[config.mk]
export PLATFORM = ihp-sg13g2
export DESIGN_NAME = ft_alu_result_monitor
export DESIGN_NICKNAME = d
export VERILOG_FILES = /design/src/rtl/ft_alu_result_monitor.sv
export SDC_FILE = /design/constraint.sdc
export NUM_CORES = 1
export LEC_CHECK = 0
export ABC_AREA = 1
export BUFFER_PORTS_ARGS = -buffer_cell sg13g2_buf_2
export CAP_MARGIN = 20
export CORE_ASPECT_RATIO = 1.2
export CORE_MARGIN = 22
export CORE_UTILIZATION = 45
export DETAILED_ROUTE_END_ITERATION = 12
export GPL_TIMING_DRIVEN = 1
export PLACE_DENSITY_LB_ADDON = 0.3
export SETUP_SLACK_MARGIN = 0.15
export SLEW_MARGIN = 20
export SYNTH_ARGS = -nofsm -noshare
export SYNTH_HDL_FRONTEND = slang
export SYNTH_SLANG_ARGS = --single-unit
export TNS_END_PERCENT = 1
[constraint.sdc]
create_clock -name clk -period 1.7 [get_ports clk]
set_input_delay 0.255 -clock clk [delete_from_list [all_inputs] [get_ports clk]]
set_output_delay 0.255 -clock clk [all_outputs]
set_load 0.005 [all_outputs]
[src/rtl/ft_alu_result_monitor.sv]
// Registered checker behind the fault-tolerant 3-bit ALU: validates rails and X==Y, retries, flags faults.
// Optional FT_MON_TMR_STATE_EN triplicates and scrubs the state and retry registers.
module ft_alu_result_monitor #(
  parameter int MAX_RETRY = 2,
  parameter int CNT_W     = 8
) (
  input  logic             clk,
  input  logic             rst,
  input  logic             in_valid,
  output logic             in_ready,
  input  logic [3:0]       x_res,
  input  logic [1:0]       xe,
  input  logic [3:0]       y_res,
  input  logic [1:0]       ye,
  output logic             retry_req,
  output logic             out_valid,
  input  logic             out_ready,
  output logic [3:0]       out_res,
  output logic             out_err,
  output logic             fault_sticky,
  output logic [CNT_W-1:0] fault_cnt,
  input  logic             clr_fault,
  output logic             tmr_mismatch
);

  typedef enum logic [1:0] {
    IDLE   = 2'd0,
    CHECK  = 2'd1,
    OUTPUT = 2'd2,
    FAULT  = 2'd3
  } state_t;

  localparam logic [2:0] MAX_R = 3'(MAX_RETRY);

  state_t     state, state_d;
  logic [2:0] retry, retry_d;

  logic [3:0] cap_x, cap_y;
  logic [1:0] cap_xe, cap_ye;
  logic       pass;
  logic       load_out, err_set, cnt_inc, clr_sticky;

`ifdef FT_MON_TMR_STATE_EN
  logic [1:0] st0, st1, st2;
  logic [2:0] rc0, rc1, rc2;

  assign state = state_t'((st0 & st1) | (st0 & st2) | (st1 & st2));
  assign retry = (rc0 & rc1) | (rc0 & rc2) | (rc1 & rc2);
  assign tmr_mismatch = (st0 != state) | (st1 != state) | (st2 != state)
                      | (rc0 != retry) | (rc1 != retry) | (rc2 != retry);

  // All copies load the next value derived from the vote, scrubbing upsets
  always_ff @(posedge clk or posedge rst) begin
    if (rst) begin
      st0 <= IDLE;
      st1 <= IDLE;
      st2 <= IDLE;
      rc0 <= '0;
      rc1 <= '0;
      rc2 <= '0;
    end else begin
      st0 <= state_d;
      st1 <= state_d;
      st2 <= state_d;
      rc0 <= retry_d;
      rc1 <= retry_d;
      rc2 <= retry_d;
    end
  end
`else
  assign tmr_mismatch = 1'b0;

  // Single state and retry register
  always_ff @(posedge clk or posedge rst) begin
    if (rst) begin
      state <= IDLE;
      retry <= '0;
    end else begin
      state <= state_d;
      retry <= retry_d;
    end
  end
`endif

  assign pass = (^cap_xe) & (^cap_ye) & (cap_x == cap_y);
  assign in_ready  = (state == IDLE);
  assign out_valid = (state == OUTPUT);

  // Next-state, retry pulse and datapath strobes
  always_comb begin
    state_d    = state;
    retry_d    = retry;
    retry_req  = 1'b0;
    load_out   = 1'b0;
    err_set    = 1'b0;
    cnt_inc    = 1'b0;
    clr_sticky = 1'b0;
    case (state)
      IDLE: begin
        if (in_valid) state_d = CHECK;
      end
      CHECK: begin
        if (pass) begin
          load_out = 1'b1;
          retry_d  = '0;
          state_d  = OUTPUT;
        end else if (retry < MAX_R) begin
          retry_d   = retry + 3'd1;
          retry_req = 1'b1;
          cnt_inc   = 1'b1;
          state_d   = IDLE;
        end else begin
          load_out = 1'b1;
          err_set  = 1'b1;
          cnt_inc  = 1'b1;
          retry_d  = '0;
          state_d  = OUTPUT;
        end
      end
      OUTPUT: begin
        if (out_ready) state_d = fault_sticky ? FAULT : IDLE;
      end
      FAULT: begin
        if (clr_fault) begin
          clr_sticky = 1'b1;
          retry_d    = '0;
          state_d    = IDLE;
        end
      end
      default: begin
        retry_d = '0;
        state_d = IDLE;
      end
    endcase
  end

  // Capture the presented ALU outputs on acceptance
  always_ff @(posedge clk or posedge rst) begin
    if (rst) begin
      cap_x  <= '0;
      cap_y  <= '0;
      cap_xe <= '0;
      cap_ye <= '0;
    end else if (in_ready && in_valid) begin
      cap_x  <= x_res;
      cap_y  <= y_res;
      cap_xe <= xe;
      cap_ye <= ye;
    end
  end

  // Result register, sticky fault and saturating failure count
  always_ff @(posedge clk or posedge rst) begin
    if (rst) begin
      out_res      <= '0;
      out_err      <= 1'b0;
      fault_sticky <= 1'b0;
      fault_cnt    <= '0;
    end else begin
      if (load_out) begin
        out_res <= cap_x;
        out_err <= err_set;
      end
      if (err_set) fault_sticky <= 1'b1;
      else if (clr_sticky) fault_sticky <= 1'b0;
      if (cnt_inc && !(&fault_cnt)) fault_cnt <= fault_cnt + 1'b1;
    end
  end

endmodule

==> results of run 1 <==
## through the flow
step                cell area [sq um]  total power (W)  utilization, %  setup WS [ps]
floorplan                        2630          0.00199               -            709
global placement                 2950          0.00222            53.3            478
detailed placement               2950          0.00225            53.3            381
CTS                              3090          0.00261            55.9            341
global route                     3090          0.00275            55.9            202
finish                           3090          0.00258            55.9            352
## flip-flops by register name, indices dropped and copies added, names as in the netlist, 2 cells and up
signal and cells:
cap_ye 2, fault_cnt 8, retry 2, state 2, out_res 4, cap_xe 2
cap_x 4, cap_y 4
## cell usage in the layout, fill, tap and decap left out, drive strengths merged
master and n:
a21oi 6, nor2b 1, o21ai 2, and3 1
nand2 42, a22oi 1, inv 17, mux2 8
buf 48, nand4 1, xnor2 3, nand3 13
dfrbpq 30, nor3 4, xor2 6, tielo 1
nor2 16, nand2b 3, nand3b 1
## worst paths after layout
check,endpoint,slack (ps),startpoint,cells past startpoint
max reg2reg,fault_cnt[3],350,fault_cnt[0],6
min,cap_ye[1],220,ye[1],3
max in group asynchronous,cap_xe[1],850,rst,4
max,fault_cnt[3],350,fault_cnt[0],6
min in group asynchronous,state[1],420,rst,2
min reg2reg,out_err,290,out_err,2
## area by class of cell
cell class	instances	share of cell area, %
inverter	15	2.70
multi-input combinational	108	33.5
clock buffer	9	4.23
tie	1	0.235
clock inverter	2	0.353
sequential	30	47.6
timing repair buffer	39	11.3
## report_power, final
| part | total, W | internal (W) | switching, W |
|---|---|---|---|
| Combinational | 0.000718 | 0.000356 | 0.000362 |
| Clock | 0.000351 | 0.000196 | 0.000155 |
| Sequential | 0.00151 | 0.00137 | 0.000145 |
| Total | 0.00258 | 0.00192 | 0.000661 |
## worst max-delay path, delay by kind of cell, from the launching register on
kind,cells,cell delay (ps)
flops,1,240
simple gates,6,990
## per-layer routing
layer	vias up	global-route usage (%)
Metal5	-	0
Metal4	2	0.135
Metal3	27	6.99
Metal2	478	12.4
Metal1	616	-
## cell families (layout without fill, tap and decap cells)
family                    Yosys count  after routing  share of synthesized area (%)
AOI/OAI and AO/OA                   9              9                           3.18
muxes                               8              8                           5.52
xor gates and xnor gates            9              9                           4.97
buffers and inverters              18             65                           4.35
DFF                                30             30                           55.9
and+or+nand+nor                    82             82                           25.8
other                               1              1                          0.276
==> results.sh, run 1 <==
export IMPL_required_ps=1790
export IMPL_grt_max_degree=9
export IMPL_drc=0
export IMPL_rsz0062_at_grt="no"
export IMPL_postCtsSetupBuffers=0
export IMPL_wl_metal4_um=119
export IMPL_yosys_cell_count_top_type="nand2_1"
export IMPL_clockBufferDepth=2
export IMPL_finalSetupViolCount=0
export IMPL_fmax_ghz=0.742
export IMPL_cp_end_kind="register"
export IMPL_num_vias=1123
export IMPL_hold_path_class="primary input to register"
export IMPL_portBuffers=33
export IMPL_maxSlewHeadroom_pct=85.7
export IMPL_ir_drop_uv=5910
export IMPL_ys_warn_count=1
export IMPL_cts_made_buffers=9
export IMPL_nFillCells=315
export IMPL_wl_metal2_mm=2.53
export IMPL_die_width_um=114
export IMPL_critPathLaunchType="register"
export IMPL_clkSlewWorstSetupHoldPaths_ps=40
export IMPL_final_instance_count_excl_fill=204
export IMPL_viasPerCell=5.50
export IMPL_status="complete, no violations"
export IMPL_grt_ovfl_total=0
export IMPL_maxCapViolCount=0
export IMPL_die_area_sq_um=14500
export IMPL_cts_root_buf="buf_4"
export IMPL_placed_cells=193
export IMPL_skew_ps=5.56
export IMPL_io_pins=35
export IMPL_antenna_found_initial=0
export IMPL_wl_mm=4.49
export IMPL_multi_input_area_sq_um=1040
export IMPL_critPathMostFrequentCell="nand2_1"
export IMPL_synth_commonest_cells="nand2_1, dfrbpq_1, inv_1, nor2_1, nand3_1"
export IMPL_diodes=0
export IMPL_regArea_sq_um=1470
export IMPL_crit_type="register to register"
export IMPL_syn_inst=157
export IMPL_yosysTopAreaCellShare_pct=55.9
export IMPL_power_leakage_nw=167
export IMPL_hpwl_mm=3.65
export IMPL_grt_usage_pct=4.70
export IMPL_avgSynthCellArea_sq_um=16.7
export IMPL_ys_top_cells_by_area="dfrbpq_1, nand2_1, mux2_1, nand3_1, nor2_1"
export IMPL_metal3_length_mm=1.83
export IMPL_cts_sink_count=30
export IMPL_tap_cells=0
export IMPL_antenna_left=0
export IMPL_final_nets=221
export IMPL_crit_slowest_cell="nand4_1"
export IMPL_synth_nets=174
export IMPL_yosys_cell_types_count=25
export IMPL_ctsHoldBuffers=0
export IMPL_drive_gt1_share_pct=25.0
export IMPL_grt_pass1_vias=1114
export IMPL_synth_seq_area_share_pct=55.9
export IMPL_core_rowCount=21
export IMPL_finalMaxSlewViolations=0
export IMPL_tns_ps=0
export IMPL_worstMarginPinSlew_ps=359
export IMPL_drv_fanout=0
export IMPL_die_y_um=128
export IMPL_initial_core_util_pct=47.6
export IMPL_top_layer_used="Metal5"
export IMPL_drtPass1Iterations=4
export IMPL_drt_iter0_markers=53
export IMPL_place_gp_congestion=0.498
export IMPL_cp_arrival_ps=1440
export IMPL_synth_seq_cells=30
export IMPL_syn_to_final_growth_pct=17.5
export IMPL_grt_pass1_wl_mm=7.11
export IMPL_period_needed_ps=1350
export IMPL_routedWlPerCell_um=22.0
export IMPL_crit_chain="nand3_1, nor3_2, nand4_1, nand2_2, nand2_1, nand2_1"
export IMPL_cp_slowest_stage_delay_ps=350
export IMPL_cts_tree="done"
export IMPL_mappedNetlistArea_sq_um=2630
export IMPL_power_per_cell_area_nw_per_um2=836
export IMPL_core_sq_um=5520
export IMPL_clock_latency_ps=210
export IMPL_htree_levels=3
export IMPL_synthFlopType="dfrbpq_1"
export IMPL_period_share_pct=79.3
export IMPL_fin_hold_ws_ps=222
export IMPL_synth_area_leader_cell="dfrbpq_1"
export IMPL_cts_resized=0
export IMPL_hold_viol_final=0
export IMPL_path_max_fanout=7
(Power assumes the default switching activity.)
==> inputs of run 2 (changes only) <==
clock period = 1.2 ns   (was 1.7 ns; I/O delays follow)
==> run 2 against run 1 <==
First-iteration DRC count fell by 21%. Critical path depth rose by 5. Largest cell class unchanged. Wire length rose by 11%. Final cell count rose by 12%. Core utilization rose by 4.0 points. Largest power group unchanged. Global-route usage rose by 0.33 points. Non-clock buffer count rose by 24. Critical endpoint is now fault_cnt[6]. Die area did not move. Clock power rose by 44%.
==> results.sh, run 2 (synthesis gave the netlist of run 1 again) <==
export IMPL_place_gp_congestion=0.491
export IMPL_drive_gt1_share_pct=32.0
export IMPL_initial_core_util_pct=47.6
export IMPL_grt_max_degree=9
export IMPL_drv_fanout=0
export IMPL_clock_latency_ps=220
export IMPL_period_needed_ps=1120
export IMPL_critPathMostFrequentCell="buf_1"
export IMPL_largest_reg_flops=8
export IMPL_finalSetupViolCount=0
export IMPL_regMostFlops="fault_cnt"
export IMPL_power_frac_seq_pct=54.6
export IMPL_final_nets=245
export IMPL_routedWlPerCell_um=21.8
export IMPL_wl_mm=4.98
export IMPL_grt_pass1_vias=1208
export IMPL_critPathLaunchType="register"
export IMPL_cp_end_kind="register"
export IMPL_power_leakage_nw=155
export IMPL_die_width_um=114
export IMPL_diodes=0
export IMPL_core_rowCount=21
export IMPL_die_y_um=128
export IMPL_viasPerCell=5.27
export IMPL_path_max_fanout=3
export IMPL_period_share_pct=93.7
export IMPL_htree_levels=3
export IMPL_final_core_util_pct=59.9
export IMPL_crit_type="register to register"
export IMPL_worstMarginPinSlew_ps=235
export IMPL_crit_slowest_cell="dfrbpq_2"
export IMPL_skew_ps=2.37
export IMPL_rsz0062_at_grt="yes"
export IMPL_p_int_w=0.00290
export IMPL_hold_viol_final=0
export IMPL_hpwl_mm=3.61
export IMPL_drt_iter0_markers=42
export IMPL_combPwrFrac_pct=32.7
export IMPL_clkSlewWorstSetupHoldPaths_ps=40
export IMPL_switching_share_pct=27.0
export IMPL_cts_sink_count=30
export IMPL_grt_pass1_wl_mm=7.54
export IMPL_antenna_found_initial=0
export IMPL_final_cell_mix="buf_2, nand2_1, buf_1, dfrbpq_1, nand3_1"
export IMPL_core_sq_um=5520
export IMPL_fmax_ghz=0.890
export IMPL_syn_to_final_growth_pct=26.0
export IMPL_maxSlewHeadroom_pct=90.6
export IMPL_grt_ovfl_total=0
export IMPL_fin_hold_ws_ps=142
export IMPL_cp_arrival_ps=1220
export IMPL_final_common_cell="buf_2"
export IMPL_cts_root_buf="buf_4"
export IMPL_die_area_sq_um=14500
export IMPL_cp_slowest_stage_delay_ps=200
export IMPL_cts_made_buffers=9
export IMPL_grt_usage_pct=5.03
export IMPL_p_sw_w=0.00107
export IMPL_num_vias=1202
export IMPL_cts_tree="done"
export IMPL_portBuffers=33
export IMPL_hold_path_class="primary input to register"
export IMPL_io_pins=35
export IMPL_power_per_cell_area_nw_per_um2=1200
export IMPL_clockBufferDepth=2
export IMPL_ir_drop_uv=15500
export IMPL_antenna_left=0
export IMPL_drc=0
export IMPL_required_ps=1300
export IMPL_finalPower_w=0.00397
export IMPL_clkPwrFrac_pct=12.7
export IMPL_drtPass1Iterations=4
export IMPL_status="complete, no violations"
export IMPL_crit_chain="xor2_1, nor2_2, nand3_1, nand2_2, buf_1, buf_1, buf_1, buf_1, buf_2, nor3_1, nor2_1"
export IMPL_finalMaxSlewViolations=0
export IMPL_tap_cells=0
export IMPL_maxCapViolCount=0
-- run 2: changes by cell type in the layout (fill, tap and decap cells not counted), sizes merged --
cell	before	now
buf	48	72
-- run 2: path summary, 6_finish.rpt --
path	startpoint	to	slack, ps	cells past startpoint
setup / recovery	cap_x[1]	fault_cnt[6]	80	11
hold / removal	xe[1]	cap_xe[1]	140	3
setup reg to reg	cap_x[1]	fault_cnt[6]	80	11
hold reg to reg	out_res[2]	out_res[2]	290	2
max in group asynchronous	rst	fault_cnt[1]	600	3
min in group asynchronous	rst	cap_x[3]	290	2
-- run 2: area by class of cell --
| class | instances | area [sq um] |
|---|---|---|
| fillers | 307 | 2210 |
| flip-flops and latches | 30 | 1480 |
| multi-input cells | 108 | 1070 |
| repair buffers | 63 | 524 |
| clock buffers | 9 | 131 |
| inverters | 15 | 90.7 |
| clock inverters | 2 | 10.9 |
| tie cells | 1 | 7.26 |
-- run 2: metrics by stage --
step | instance area [sq um] | TNS (ps) | setup slack [ps] | cells
2_1_floorplan | 2630 | 0 | 209 | 157
3_3_place_gp | 2950 | 0 | 176 | 195
3_5_place_dp | 2950 | 0 | 106 | 195
4_1_cts | 3240 | 0 | 96.2 | 222
5_1_grt | 3310 | -16.7 | -11.7 | 228
6_report | 3310 | 0 | 76.0 | 228
-- run 2: critical path: cells and delay by family, from the launching register on --
kind,cells,cell delay [ps]
AND/OR/NAND/NOR,5,350
XOR/XNOR,1,110
flip-flops,1,200
buffers and inverters,5,340
-- run 2: routing by layer --
metal | vias up | track usage (%) | routed length [um]
Metal1 | 664 | - | -
Metal2 | 514 | 13.6 | 2900
Metal3 | 24 | 7.32 | 1970
Metal4 | 0 | 0 | 111
Metal5 | - | 0 | 0
-- run 2: repair_timing --
item	in CTS	in global routing
pin swaps	9	10
setup endpoints to repair	8	18
hold buffers	0	0
resized for setup	10	13
setup buffers	16	6
hold endpoints to repair	0	0
-- run 2: power by group through the flow --
stage / Clock (W) / Combinational [W] / Sequential (W)
6_report: 0.000506 / 0.00130 / 0.00217
5_1_grt: 0.000566 / 0.00145 / 0.00220
4_1_cts: 0.000524 / 0.00121 / 0.00215
3_5_place_dp: 0 / 0.00104 / 0.00216
3_3_place_gp: 0 / 0.00101 / 0.00214
2_1_floorplan: 0 / 0.000708 / 0.00211
==> inputs of run 3 (changes only) <==
CORE_MARGIN = 18   (was 22)
==> run 3 against run 2 <==
Die area down 13%. Design area is 0.38% higher. Combinational power fell by 5%. Setup slack better by 48 ps. Via count grew 1.8%. Clock power about the same. Critical path type is now register to output pin. Largest cell class unchanged.
==> results.sh, run 3 (synthesis gave the netlist of run 1 again) <==
export IMPL_status="complete, no violations"
export IMPL_path_max_fanout=2
export IMPL_required_ps=1020
export IMPL_placed_cells=194
export IMPL_antenna_left=0
export IMPL_period_share_pct=89.7
export IMPL_maxSlewHeadroom_pct=90.2
export IMPL_die_area_sq_um=12700
export IMPL_grt_max_degree=9
export IMPL_cts_root_buf="buf_4"
export IMPL_drv_fanout=0
export IMPL_io_pins=35
export IMPL_clock_latency_ps=210
export IMPL_maxCapViolCount=0
export IMPL_power_leakage_nw=152
export IMPL_ctsHoldBuffers=0
export IMPL_fmax_ghz=0.929
export IMPL_die_width_um=106
export IMPL_drc=0
export IMPL_antenna_found_initial=0
export IMPL_pre_cts_slack_ps=40.4
export IMPL_cp_end_kind="output pin"
export IMPL_grt_pass1_vias=1219
export IMPL_htree_levels=3
export IMPL_diodes=0
export IMPL_clockBufferDepth=2
export IMPL_power_per_cell_area_nw_per_um2=1180
export IMPL_finalPower_w=0.00392
export IMPL_grt_usage_pct=5.51
export IMPL_routedWlPerCell_um=21.1
export IMPL_setup_slack_ps=124
export IMPL_largest_reg_flops=8
export IMPL_regMostFlops="fault_cnt"
export IMPL_syn_to_final_growth_pct=26.5
export IMPL_cts_sink_count=30
export IMPL_cp_arrival_ps=900
export IMPL_hold_path_class="primary input to register"
export IMPL_nFillCells=300
export IMPL_skew_ps=5.52
export IMPL_ir_drop_uv=9820
export IMPL_die_y_um=120
export IMPL_hpwl_mm=3.42
export IMPL_drive_gt1_share_pct=32.3
export IMPL_finalSetupViolCount=0
export IMPL_critPathLaunchType="register"
export IMPL_tns_ps=0
export IMPL_clkSlewWorstSetupHoldPaths_ps=40
export IMPL_core_sq_um=5490
export IMPL_place_gp_congestion=0.492
export IMPL_core_rowCount=21
export IMPL_finalMaxSlewViolations=0
export IMPL_grt_pass1_wl_mm=7.26
export IMPL_cts_tree="done"
export IMPL_final_nets=246
export IMPL_initial_core_util_pct=47.9
export IMPL_cts_made_buffers=9
export IMPL_crit_type="register to output pin"
export IMPL_period_needed_ps=1080
export IMPL_worstMarginPinSlew_ps=246
export IMPL_tap_cells=0
export IMPL_wl_mm=4.83
export IMPL_drt_iter0_markers=59
export IMPL_final_cell_mix="nand2_1, buf_2, buf_1, dfrbpq_1, nand3_1"
export IMPL_num_vias=1224
export IMPL_drtPass1Iterations=4
export IMPL_viasPerCell=5.34
export IMPL_final_instance_count_excl_fill=229
export IMPL_grt_ovfl_total=0
export IMPL_portBuffers=33
export IMPL_hold_viol_final=0
export IMPL_rsz0062_at_grt="yes"
export IMPL_fin_hold_ws_ps=146
run 3: cell types whose count changed in the layout (fill, tap and decap cells not counted):
cell,delta
inv_2,-1
inv_4,+1
buf_2,-2
dfrbpq_2,+3
dfrbpq_1,-3
buf_1,+3
run 3: worst max-delay path, cell delays in order (launching register included):
cell and delay [ps]:
dfrbpq_2 190, inv_2 30, nand2_2 40, nand2_2 50, nor2_2 60, nand3_1 120, nand2_2 70, nor2_2 40
buf_2 80
run 3: path summary, 6_finish.rpt:
kind	start	cells past startpoint	slack, ps	endpoint
hold / removal	ye[1]	3	150	cap_ye[1]
min in group asynchronous	rst	2	230	cap_y[2]
setup reg to reg	fault_cnt[0]	7	130	fault_cnt[0]
hold reg to reg	out_res[3]	2	290	out_res[3]
setup / recovery	cap_ye[0]	8	120	retry_req
max in group asynchronous	rst	3	650	fault_cnt[5]
run 3: where the power goes:
| group | switching (W) | internal, W |
|---|---|---|
| registers | 0.000204 | 0.00197 |
| logic | 0.000609 | 0.000628 |
| clock network | 0.000230 | 0.000278 |
run 3: metrics by stage:
stage | cell area [sq um] | util (%)
floorplan | 2630 | -
global placement | 2950 | 53.7
detailed placement | 2950 | 53.7
CTS | 3210 | 58.5
global route | 3320 | 60.6
finish | 3320 | 60.6
run 3: final cells by class:
class                   count  area (sq um)  area share, %
tie cells                   1          7.26          0.218
clock inverters             2          10.9          0.328
multi-input cells         108          1070           32.0
inverters                  15          94.3           2.84
clock buffers               9           131           3.93
repair buffers             64           528           15.9
flip-flops and latches     30          1490           44.8
run 3: what timing repair did:
action                     CTS  global route
gates resized for setup     10            14
setup buffers               13            11
setup endpoints to repair    7            16
gates cloned                 0             0
pin swaps                    8             6
run 3: metal layers:
layer / wire length (um) / up-vias / share of wire [%] / global-route usage [%]
Metal1: - / 666 / - / -
Metal2: 2680 / 531 / 56 / 13.9
Metal3: 2000 / 27 / 41 / 8.55
Metal4: 144 / 0 / 3.0 / 0.191
Metal5: 0 / - / 0 / 0
